**config.mk**
```make
export PLATFORM = asap7
export DESIGN_NAME = nlms_weight_update
export DESIGN_NICKNAME = d
export VERILOG_FILES = /design/src/rtl/nlms_weight_update.sv
export SDC_FILE = /design/constraint.sdc
export NUM_CORES = 2
export LEC_CHECK = 0
export ABC_AREA = 1
export BUFFER_PORTS_ARGS = -buffer_cell BUFx2_ASAP7_75t_R
export CAP_MARGIN = 30
export CORE_AREA = 1.2 1.2 66.4 60.1
export CORNER = TC
export CTS_BUF_LIST = BUFx2_ASAP7_75t_R BUFx4_ASAP7_75t_R BUFx8_ASAP7_75t_R
export CTS_CLUSTER_SIZE = 16
export DETAILED_ROUTE_END_ITERATION = 8
export DIE_AREA = 0 0 67.6 61.3
export GPL_ROUTABILITY_DRIVEN = 0
export PLACE_DENSITY = 0.45
export RECOVER_POWER = 50
export SYNTH_ARGS = -nofsm -noshare
export SYNTH_HDL_FRONTEND = slang
export SYNTH_SLANG_ARGS = --single-unit
export TNS_END_PERCENT = 50
```
**constraint.sdc**
```tcl
# times in ps, capacitances in fF
create_clock -name clk -period 1820 [get_ports clk]
set_input_delay 455 -clock clk [delete_from_list [all_inputs] [get_ports clk]]
set_output_delay 455 -clock clk [all_outputs]
set_load 1 [all_outputs]
```
**src/rtl/nlms_weight_update.sv**
```systemverilog
// NLMS weight-update engine: serial restoring divider for the normalised step,
// then one saturating weight update per cycle across all taps.
module nlms_weight_update #(
    parameter int TAPS     = 32,
    parameter int DW       = 14,
    parameter int WW       = 16,
    parameter int FRAC     = 16,
    parameter int MU_SHIFT = 8
) (
    input  logic                 clk,
    input  logic                 rst,
    input  logic                 start,
    input  logic [DW-1:0]        e,
    input  logic [31:0]          n,
    input  logic [TAPS*DW-1:0]   ref_flat,
    input  logic                 clr_w,
    output logic                 busy,
    output logic                 done,
    output logic [TAPS*WW-1:0]   weight_out
);

    localparam int NW = DW + FRAC;
    localparam int PW = WW + DW;
    localparam int IW = (TAPS > 1) ? $clog2(TAPS) : 1;
    localparam int CW = $clog2(NW);

    localparam logic [1:0] S_IDLE = 2'd0;
    localparam logic [1:0] S_DIV  = 2'd1;
    localparam logic [1:0] S_UPD  = 2'd2;
    localparam logic [1:0] S_DONE = 2'd3;

    localparam logic [NW-1:0] QMAX = NW'(2**(WW-1) - 1);

    logic [1:0]          state_reg;
    logic                e_neg_reg;
    logic [31:0]         n_snap_reg;
    logic [TAPS*DW-1:0]  ref_snap_reg;
    logic [NW-1:0]       num_reg;
    logic [31:0]         rem_reg;
    logic [NW-1:0]       quo_reg;
    logic [CW-1:0]       bit_cnt_reg;
    logic [IW-1:0]       tap_reg;
    logic [TAPS*WW-1:0]  w_flat;

    logic                accept;
    logic [DW-1:0]       e_abs;
    logic [32:0]         rem_shift;
    logic                rem_ge;
    logic [31:0]         rem_sub;
    logic [WW-1:0]       mag;
    logic signed [WW-1:0] step_val;
    logic [DW-1:0]       ref_k;
    logic signed [PW-1:0] step_ext;
    logic signed [PW-1:0] ref_ext;
    logic signed [PW-1:0] prod;
    logic signed [PW-1:0] delta;
    logic [WW-1:0]       w_cur;
    logic signed [PW:0]  w_ext;
    logic signed [PW:0]  d_ext;
    logic signed [PW:0]  sum;
    logic [WW-1:0]       w_new;

    // The DONE cycle already accepts a new request so runs can be chained.
    assign accept = start && ((state_reg == S_IDLE) || (state_reg == S_DONE));
    assign e_abs  = e[DW-1] ? (~e + 1'b1) : e;

    assign rem_shift = {rem_reg, num_reg[NW-1]};
    assign rem_ge    = (rem_shift >= {1'b0, n_snap_reg});
    assign rem_sub   = rem_shift[31:0] - n_snap_reg;

    assign mag      = (quo_reg > QMAX) ? QMAX[WW-1:0] : quo_reg[WW-1:0];
    assign step_val = e_neg_reg ? -$signed(mag) : $signed(mag);

    assign ref_k    = ref_snap_reg[tap_reg*DW +: DW];
    assign step_ext = {{DW{step_val[WW-1]}}, step_val};
    assign ref_ext  = {{WW{ref_k[DW-1]}}, ref_k};
    assign prod     = step_ext * ref_ext;
    assign delta    = prod >>> MU_SHIFT;

    assign w_cur = w_flat[tap_reg*WW +: WW];
    assign w_ext = {{(PW+1-WW){w_cur[WW-1]}}, w_cur};
    assign d_ext = {delta[PW-1], delta};
    assign sum   = w_ext + d_ext;

    always_comb begin
        w_new = sum[WW-1:0];
        if (sum > $signed({{(PW+2-WW){1'b0}}, {(WW-1){1'b1}}}))
            w_new = {1'b0, {(WW-1){1'b1}}};
        else if (sum < $signed({{(PW+2-WW){1'b1}}, {(WW-1){1'b0}}}))
            w_new = {1'b1, {(WW-1){1'b0}}};
    end

    always_ff @(posedge clk) begin
        if (rst || clr_w) begin
            state_reg    <= S_IDLE;
            e_neg_reg    <= 1'b0;
            n_snap_reg   <= '0;
            ref_snap_reg <= '0;
            num_reg      <= '0;
            rem_reg      <= '0;
            quo_reg      <= '0;
            bit_cnt_reg  <= '0;
            tap_reg      <= '0;
        end else begin
            if (accept) begin
                e_neg_reg    <= e[DW-1];
                n_snap_reg   <= n;
                ref_snap_reg <= ref_flat;
                num_reg      <= {e_abs, {FRAC{1'b0}}};
                rem_reg      <= '0;
                quo_reg      <= '0;
                bit_cnt_reg  <= '0;
                tap_reg      <= '0;
                // A zero quotient is the whole answer when there is nothing to divide.
                state_reg    <= ((n == 32'd0) || (e == '0)) ? S_UPD : S_DIV;
            end else begin
                case (state_reg)
                    S_DIV: begin
                        rem_reg     <= rem_ge ? rem_sub : rem_shift[31:0];
                        quo_reg     <= {quo_reg[NW-2:0], rem_ge};
                        num_reg     <= num_reg << 1;
                        bit_cnt_reg <= bit_cnt_reg + 1'b1;
                        if (bit_cnt_reg == CW'(NW-1))
                            state_reg <= S_UPD;
                    end
                    S_UPD: begin
                        if (tap_reg == IW'(TAPS-1)) begin
                            tap_reg   <= '0;
                            state_reg <= S_DONE;
                        end else begin
                            tap_reg <= tap_reg + 1'b1;
                        end
                    end
                    S_DONE:  state_reg <= S_IDLE;
                    default: state_reg <= S_IDLE;
                endcase
            end
        end
    end

    generate
        for (genvar gi = 0; gi < TAPS; gi++) begin : g_tap
            logic [WW-1:0] w_q_reg;
            always_ff @(posedge clk) begin
                if (rst || clr_w)
                    w_q_reg <= '0;
                else if ((state_reg == S_UPD) && (tap_reg == IW'(gi)))
                    w_q_reg <= w_new;
            end
            assign w_flat[gi*WW +: WW] = w_q_reg;
        end
    endgenerate

    assign weight_out = w_flat;
    assign busy       = (state_reg == S_DIV) || (state_reg == S_UPD);
    assign done       = (state_reg == S_DONE);

endmodule

```
== Word-level counts from Yosys, hierarchy flattened ==
Index checks and enable logic that the tools add are counted.
Operators by class
  $add $sub $neg: 6
  $mul: 2
  $lt $le $gt $ge: 4
  eq/ne operators: 37
  shifts and indexed selects: 2
  multiplexer cells: 14
  bitwise logic cells: 1
  reductions and logical operators: 44
Operators by type and width (number)
  indexed part select 512 x 10 -> 16 bit: 1
  indexed part select 448 x 10 -> 14 bit: 1
  equality test 5 bit (second input constant): 17
  two-way mux 16 bit: 4
  two-way mux 30 bit: 2
  equality test 5 x 4 -> 1 bit (second input constant): 8
  >= comparator 33 x 32 -> 1 bit: 1
  logical AND 1 bit: 33
  zero test 32 bit: 1
  two-way mux 32 bit: 1
  subtractor 32 bit: 1
  greater-than comparator 30 x 15 -> 1 bit (second input constant): 1
  multiplier 16 x 14 -> 30 bit: 1
  adder 16 x 22 -> 23 bit: 1
  greater-than comparator 23 x 16 -> 1 bit (second input constant): 1
  less-than comparator 23 x 16 -> 1 bit (second input constant): 1
  equality test 5 x 3 -> 1 bit (second input constant): 4
  negator 16 bit: 1
  adder 14 x 1 -> 14 bit (second input constant): 1
  zero test 14 bit: 1
  two-way mux 14 bit: 1
  inverter 14 bit: 1
  adder 5 x 1 -> 5 bit (second input constant): 2
  equality test 5 x 2 -> 1 bit (second input constant): 2
  other kinds (15): 22
Word-level totals
  register bits after elaboration: 1081
  input bits: 498
  output and inout bits: 514
  word-level logic and storage cells: 151

== Logic depth before layout (Yosys ltp) ==
  depth after elaboration: 9
  gate-level depth with buffers: 56
  mapped depth without buffers: 47

== Worst setup path after synthesis ==
No wires, ideal clock.
  path kind: register to register
  start point: reg tap_reg[0]
  end point: reg g_tap[0].w_q_reg[5]
  library setup time: 21.1 ps
  arrival time: 1545.1 ps
  data required time: 1798.9 ps
  setup slack: 253.8 ps
  stages on the path, launching flop included: 54
  path buffers: 12
  clock period less this slack: 1566.2 ps
  cells stage by stage: DFFHQNx1 > BUFx12f > INVx5 > BUFx12f > NOR2x2 > BUFx2 > BUFx2 > BUFx2 > BUFx2 > BUFx2 > BUFx2 > BUFx2 > AO22x1 > AO221x1 > AO22x1 > AOI211x1 > NOR2x1 > AO21x1 > (+18 left out) > NOR2x1 > OR3x1 > INVx1 > OAI21x1 > XOR2x2 > NAND2x1 > AND2x2 > OAI21x1 > NOR2x1 > INVx1 > AOI21x1 > OAI21x1 > NOR2x1 > AOI21x1 > BUFx6f > AOI21x1 > BUFx6f > AOI21x1
On the way
  longest elaborated chain between the ends: 7
  elaborated cells between the ends (all ways): 11
  classes of those cells: add/sub: 1; mul: 2; order compare: 2; shift: 2; mux: 2; reduce/logical: 2
Ends and longest elaborated chain
  from (decl): RTL line 42  | logic [IW-1:0] tap_reg;
  from (signal assigned): RTL line 131  | tap_reg <= tap_reg + 1'b1;
  multiplier 5 x 3 -> 8 bit: RTL line 74  | assign ref_k = ref_snap_reg[tap_reg*DW +: DW];
  indexed part select 448 x 10 -> 14 bit: RTL line 74
  multiplier 16 x 14 -> 30 bit: RTL line 77  | assign prod = step_ext * ref_ext;
  adder 16 x 22 -> 23 bit: RTL line 83  | assign sum = w_ext + d_ext;
  less-than comparator 23 x 16 -> 1 bit: RTL line 89  | else if (sum < $signed({{(PW+2-WW){1'b1}}, {(WW-1){1'b0}}}))
  two-way mux 16 bit: RTL line 89
  two-way mux 16 bit: RTL line 87  | if (sum > $signed({{(PW+2-WW){1'b0}}, {(WW-1){1'b1}}}))
  to (signal assigned): RTL line 148  | w_q_reg <= w_new;
  to (decl): RTL line 143  | logic [WW-1:0] w_q_reg;
Parallel ways exist; a longest one is shown, timed or not.
A chain may end at the register's enable or synchronous reset.

== Worst setup path in the final report ==
  start point: reg tap_reg[1]
  end point: reg g_tap[23].w_q_reg[3]
On the way
  longest elaborated chain between the ends: 7
  elaborated cells between the ends (all ways): 11
  classes of those cells: add/sub: 1; mul: 2; order compare: 2; eq/ne: 1; shift: 2; mux: 2; reduce/logical: 1
Ends and longest elaborated chain (RTL line)
  multiplier 5 x 3 -> 8 bit: 74
  indexed part select 448 x 10 -> 14 bit: 74
  multiplier 16 x 14 -> 30 bit: 77
  adder 16 x 22 -> 23 bit: 83
  less-than comparator 23 x 16 -> 1 bit: 89
  two-way mux 16 bit: 89
  two-way mux 16 bit: 87
  to (signal assigned): 148
  to (decl): 143
Parallel ways exist; a longest one is shown, timed or not.

==> flow_summary.yaml <==
job:
  cap_viol_max_count: 4
pwr:
  p_per_area_mw_per_mm2: 1540
  leakagePower_uw: 1.02
  power_frac_seq: 0.454
  p_int_uw: 1190
  comb_power_share: 0.143
  p_switching_uw: 430
  clockPowerShare: 0.403
  peakVddDrop_v: 0.000690
  p_total_uw: 1620
  swShare: 0.266
min_path:
  min_from: "num_reg[17]$_SDFFE_PP0P_"
  hold_path_end: "num_reg[17]$_SDFFE_PP0P_"
  hp-class: "reg2reg"
  whs_path_depth: 1
worst_setup_path:
  r2r-end: "g_tap[23].w_q_reg[3]$_SDFFE_PP0P_"
  cp_slowest_cell: "FAx1"
  cp.required_ps: 1930
  worstSetupStartpointType: "register"
  end_kind: "register"
  critPathArrivalTime_ps: 1830
  criticalPathCategory: "reg2reg"
  cp_max_fo: 32
  r2r_slack_ps: 100
  worst_r2r_path_depth: 38
  cp_slowest_stage_delay_ps: 128
  crit_top_cell: "INVx1"
  regToRegStartpoint: "tap_reg[1]$_SDFFE_PP0P_"
timing:
  fin_setup_tns_ps: 0
  max_slew_margin: -1.35
  layout_min_cycle_time_ps: 1720
  hold_slack_ps: 54.3
  fin_skew_ps: 15.3
  hold_violations: 0
  min_period_over_period: 0.945
  final_max_slew_viol_count: 689
  clock.fmax_mhz: 582
  finalSetupViolations: 0
  worstMarginPinSlew_ps: 753
  grt_setup_unrepaired: "false"
  setup_ws_ps: 100
clock_tree:
  cts-root-buf: "BUFx8"
  clock_sinks: 1081
  cts_resized: 0
  clkSlewWorstSetupHoldPaths_ps: 15
  cts_tree: "built"
  clock_latency_ps: 130
  htreeDepth: 4
  cts_inserted_buffers: 146
  clk_path_buf_depth: 4
  postCtsHoldBufs: 0
  cts_setup_buffers: 0
placed_design:
  port_buffers: 1011
  place_hpwl_um: 27600
  place_inst: 9059
  dp_slack_ps: 134
global_route:
  grt_start_max_net_pins: 184
  overflow: 0
  grt_pass1_wl_um: 48900
  grt_pass1_vias: 66100
  grt_usage: 0.100
synth:
  synth-seq-cells: 1081
  syn_avg_cell_area_um2: 0.121
  synth_cell_type_count: 43
  yosysSeqAreaShare: 0.331
  syn-num-nets: 8528
  synthCells: 7829
  ys_warn_count: 1
  syn-cell-area_um2: 951
status:
  violations: "max-capacitance violations, max-slew violations"
  outcome: "finished, violations left"
detailed_routing:
  avgRoutedWirePerCell_um: 3.89
  drtAntennaViolNets: 0
  route.m3.wl_um: 16100
  finalWirelength_um: 36200
  drt_iter0_drc: 1382
  dr_wl_m4_um: 4170
  routed_via_density: 8.23
  drt_first_pass_iters: 6
  wl_m2_um: 14200
  drcViolationCount: 0
  via_count: 76600
final_layout:
  largest_reg_flops: 512
  layout.nets: 9256
  fillCellCount: 17600
  stdcell_count: 9313
  area_growth_pct: 10.5
  n_antenna_cell: 0
  drive_gt1_frac: 0.326
floorplan:
  fp.dieH_um: 61.3
  dieArea_mm2: 0.00414
  die_w_um: 67.6
  core_area_mm2: 0.00382
  ios: 1012
  rows: 217
  start_util: 0.249
==> power by group through the flow <==
stage | Combinational (uW) | Sequential, uW | Clock (uW)
final | 231 | 735 | 653
after global routing | 239 | 735 | 685
after CTS | 229 | 735 | 657
after detailed placement | 228 | 757 | 0
after global placement | 220 | 757 | 0
after floorplan | 182 | 756 | 0
==> per-layer routing <==
layer  track usage  share of wire  vias to the layer above
M1               -              -                    26800
M2           0.231           0.39                    43800
M3           0.188           0.44                     4988
M4          0.0431           0.12                      998
M5          0.0293          0.049                        6
M6        0.000310        0.00033                        2
M7               0              0                        -
==> cell usage after synthesis, drive strengths merged <==
master / instances / share of area
AND2: 171 / 0.016
AND3: 84 / 0.0077
AND4: 9 / 0.00097
AND5: 7 / 0.00086
AO21: 673 / 0.062
AO22: 318 / 0.044
AO221: 125 / 0.019
AO31: 1 / 0.00025
AO32: 10 / 0.0012
AOI21: 835 / 0.10
AOI211: 4 / 0.00074
AOI22: 39 / 0.0060
AOI221: 5 / 0.0011
BUF: 568 / 0.048
DFFHQN: 1081 / 0.33
FA: 201 / 0.043
INV: 1441 / 0.067
MAJ: 6 / 0.00083
NAND2: 258 / 0.024
NAND3: 27 / 0.0046
NOR2: 480 / 0.045
NOR3: 15 / 0.0025
OA21: 1034 / 0.11
OA211: 2 / 0.00025
OAI21: 198 / 0.024
OAI22: 5 / 0.00077
OR3: 30 / 0.0028
OR4: 12 / 0.0013
OR5: 8 / 0.00098
XNOR2: 53 / 0.0089
XOR2: 129 / 0.022
==> stage by stage <==
step	util	cell area [um2]
floorplan	-	951
global placement	0.265	1010
detailed placement	0.266	1010
CTS	0.275	1050
global route	0.275	1050
finish	0.275	1050
==> worst max-delay path, delay by kind of cell (launching register included) <==
family	cells	cell delay (ps)
compound gates	14	400
xor+xnor	3	144
fa+ha+maj	5	402
buf+inv	11	333
flops	1	112
simple gates	5	236
==> cells in the final DEF, fill, tap and decap left out, drive strengths merged <==
| cell type | Yosys | routed |
|---|---|---|
| OR4 | 12 | 12 |
| OR3 | 30 | 30 |
| FA | 201 | 201 |
| AO21 | 673 | 673 |
| BUF | 568 | 1385 |
| OAI21 | 198 | 198 |
| AO31 | 1 | 1 |
| OAI22 | 5 | 5 |
| INV | 1441 | 1455 |
| AO32 | 10 | 10 |
| XNOR2 | 53 | 53 |
| NAND2 | 258 | 258 |
| AOI221 | 5 | 5 |
| NOR2 | 480 | 480 |
| AND2 | 171 | 171 |
| MAJ | 6 | 6 |
| AND3 | 84 | 84 |
| DFFHQN | 1081 | 1081 |
| AO221 | 125 | 125 |
| NAND3 | 27 | 27 |
| OA211 | 2 | 2 |
| AO22 | 318 | 318 |
| AND4 | 9 | 9 |
| XOR2 | 129 | 129 |
| AOI22 | 39 | 39 |
| AOI21 | 835 | 835 |
| NOR3 | 15 | 15 |
| AOI211 | 4 | 4 |
| OR5 | 8 | 8 |
| OA21 | 1034 | 1034 |
| AND5 | 7 | 7 |
==> kinds of logic (layout without fill, tap and decap cells) <==
kind of cell,Yosys count,after routing,share of synthesized area
XOR/XNOR,182,182,0.0307
flip-flops,1081,1081,0.331
buffers and inverters,2009,2840,0.115
AND/OR/NAND/NOR,1101,1101,0.106
adder cells (fa/ha/maj),207,207,0.0440
AO/OA/AOI/OAI,3249,3249,0.373
==> worst max path at each step <==
stage,start,to,slack (ps),cells after the start
2_1_floorplan,tap_reg[0]$_SDFFE_PP0P_,g_tap[0].w_q_reg[5]$_SDFFE_PP0P_,254,53
3_3_place_gp,tap_reg[1]$_SDFFE_PP0P_,g_tap[15].w_q_reg[8]$_SDFFE_PP0P_,125,38
3_5_place_dp,tap_reg[1]$_SDFFE_PP0P_,g_tap[23].w_q_reg[3]$_SDFFE_PP0P_,134,38
4_1_cts,tap_reg[1]$_SDFFE_PP0P_,g_tap[23].w_q_reg[3]$_SDFFE_PP0P_,117,38
5_1_grt,tap_reg[1]$_SDFFE_PP0P_,g_tap[26].w_q_reg[3]$_SDFFE_PP0P_,25,38
6_report,tap_reg[1]$_SDFFE_PP0P_,g_tap[23].w_q_reg[3]$_SDFFE_PP0P_,100,38
==> area by class of cell <==
class                   count  area, um2  share of cell area
inverters                1441       63.4              0.0603
well taps                 653       19.0              0.0181
repair buffers           1148       89.3              0.0850
clock inverters            14       1.02            0.000971
flip-flops and latches   1081        315               0.300
multi-input cells        4739        527               0.501
clock buffers             237       36.2              0.0344
No activity file was read; power rests on OpenSTA's default activity.
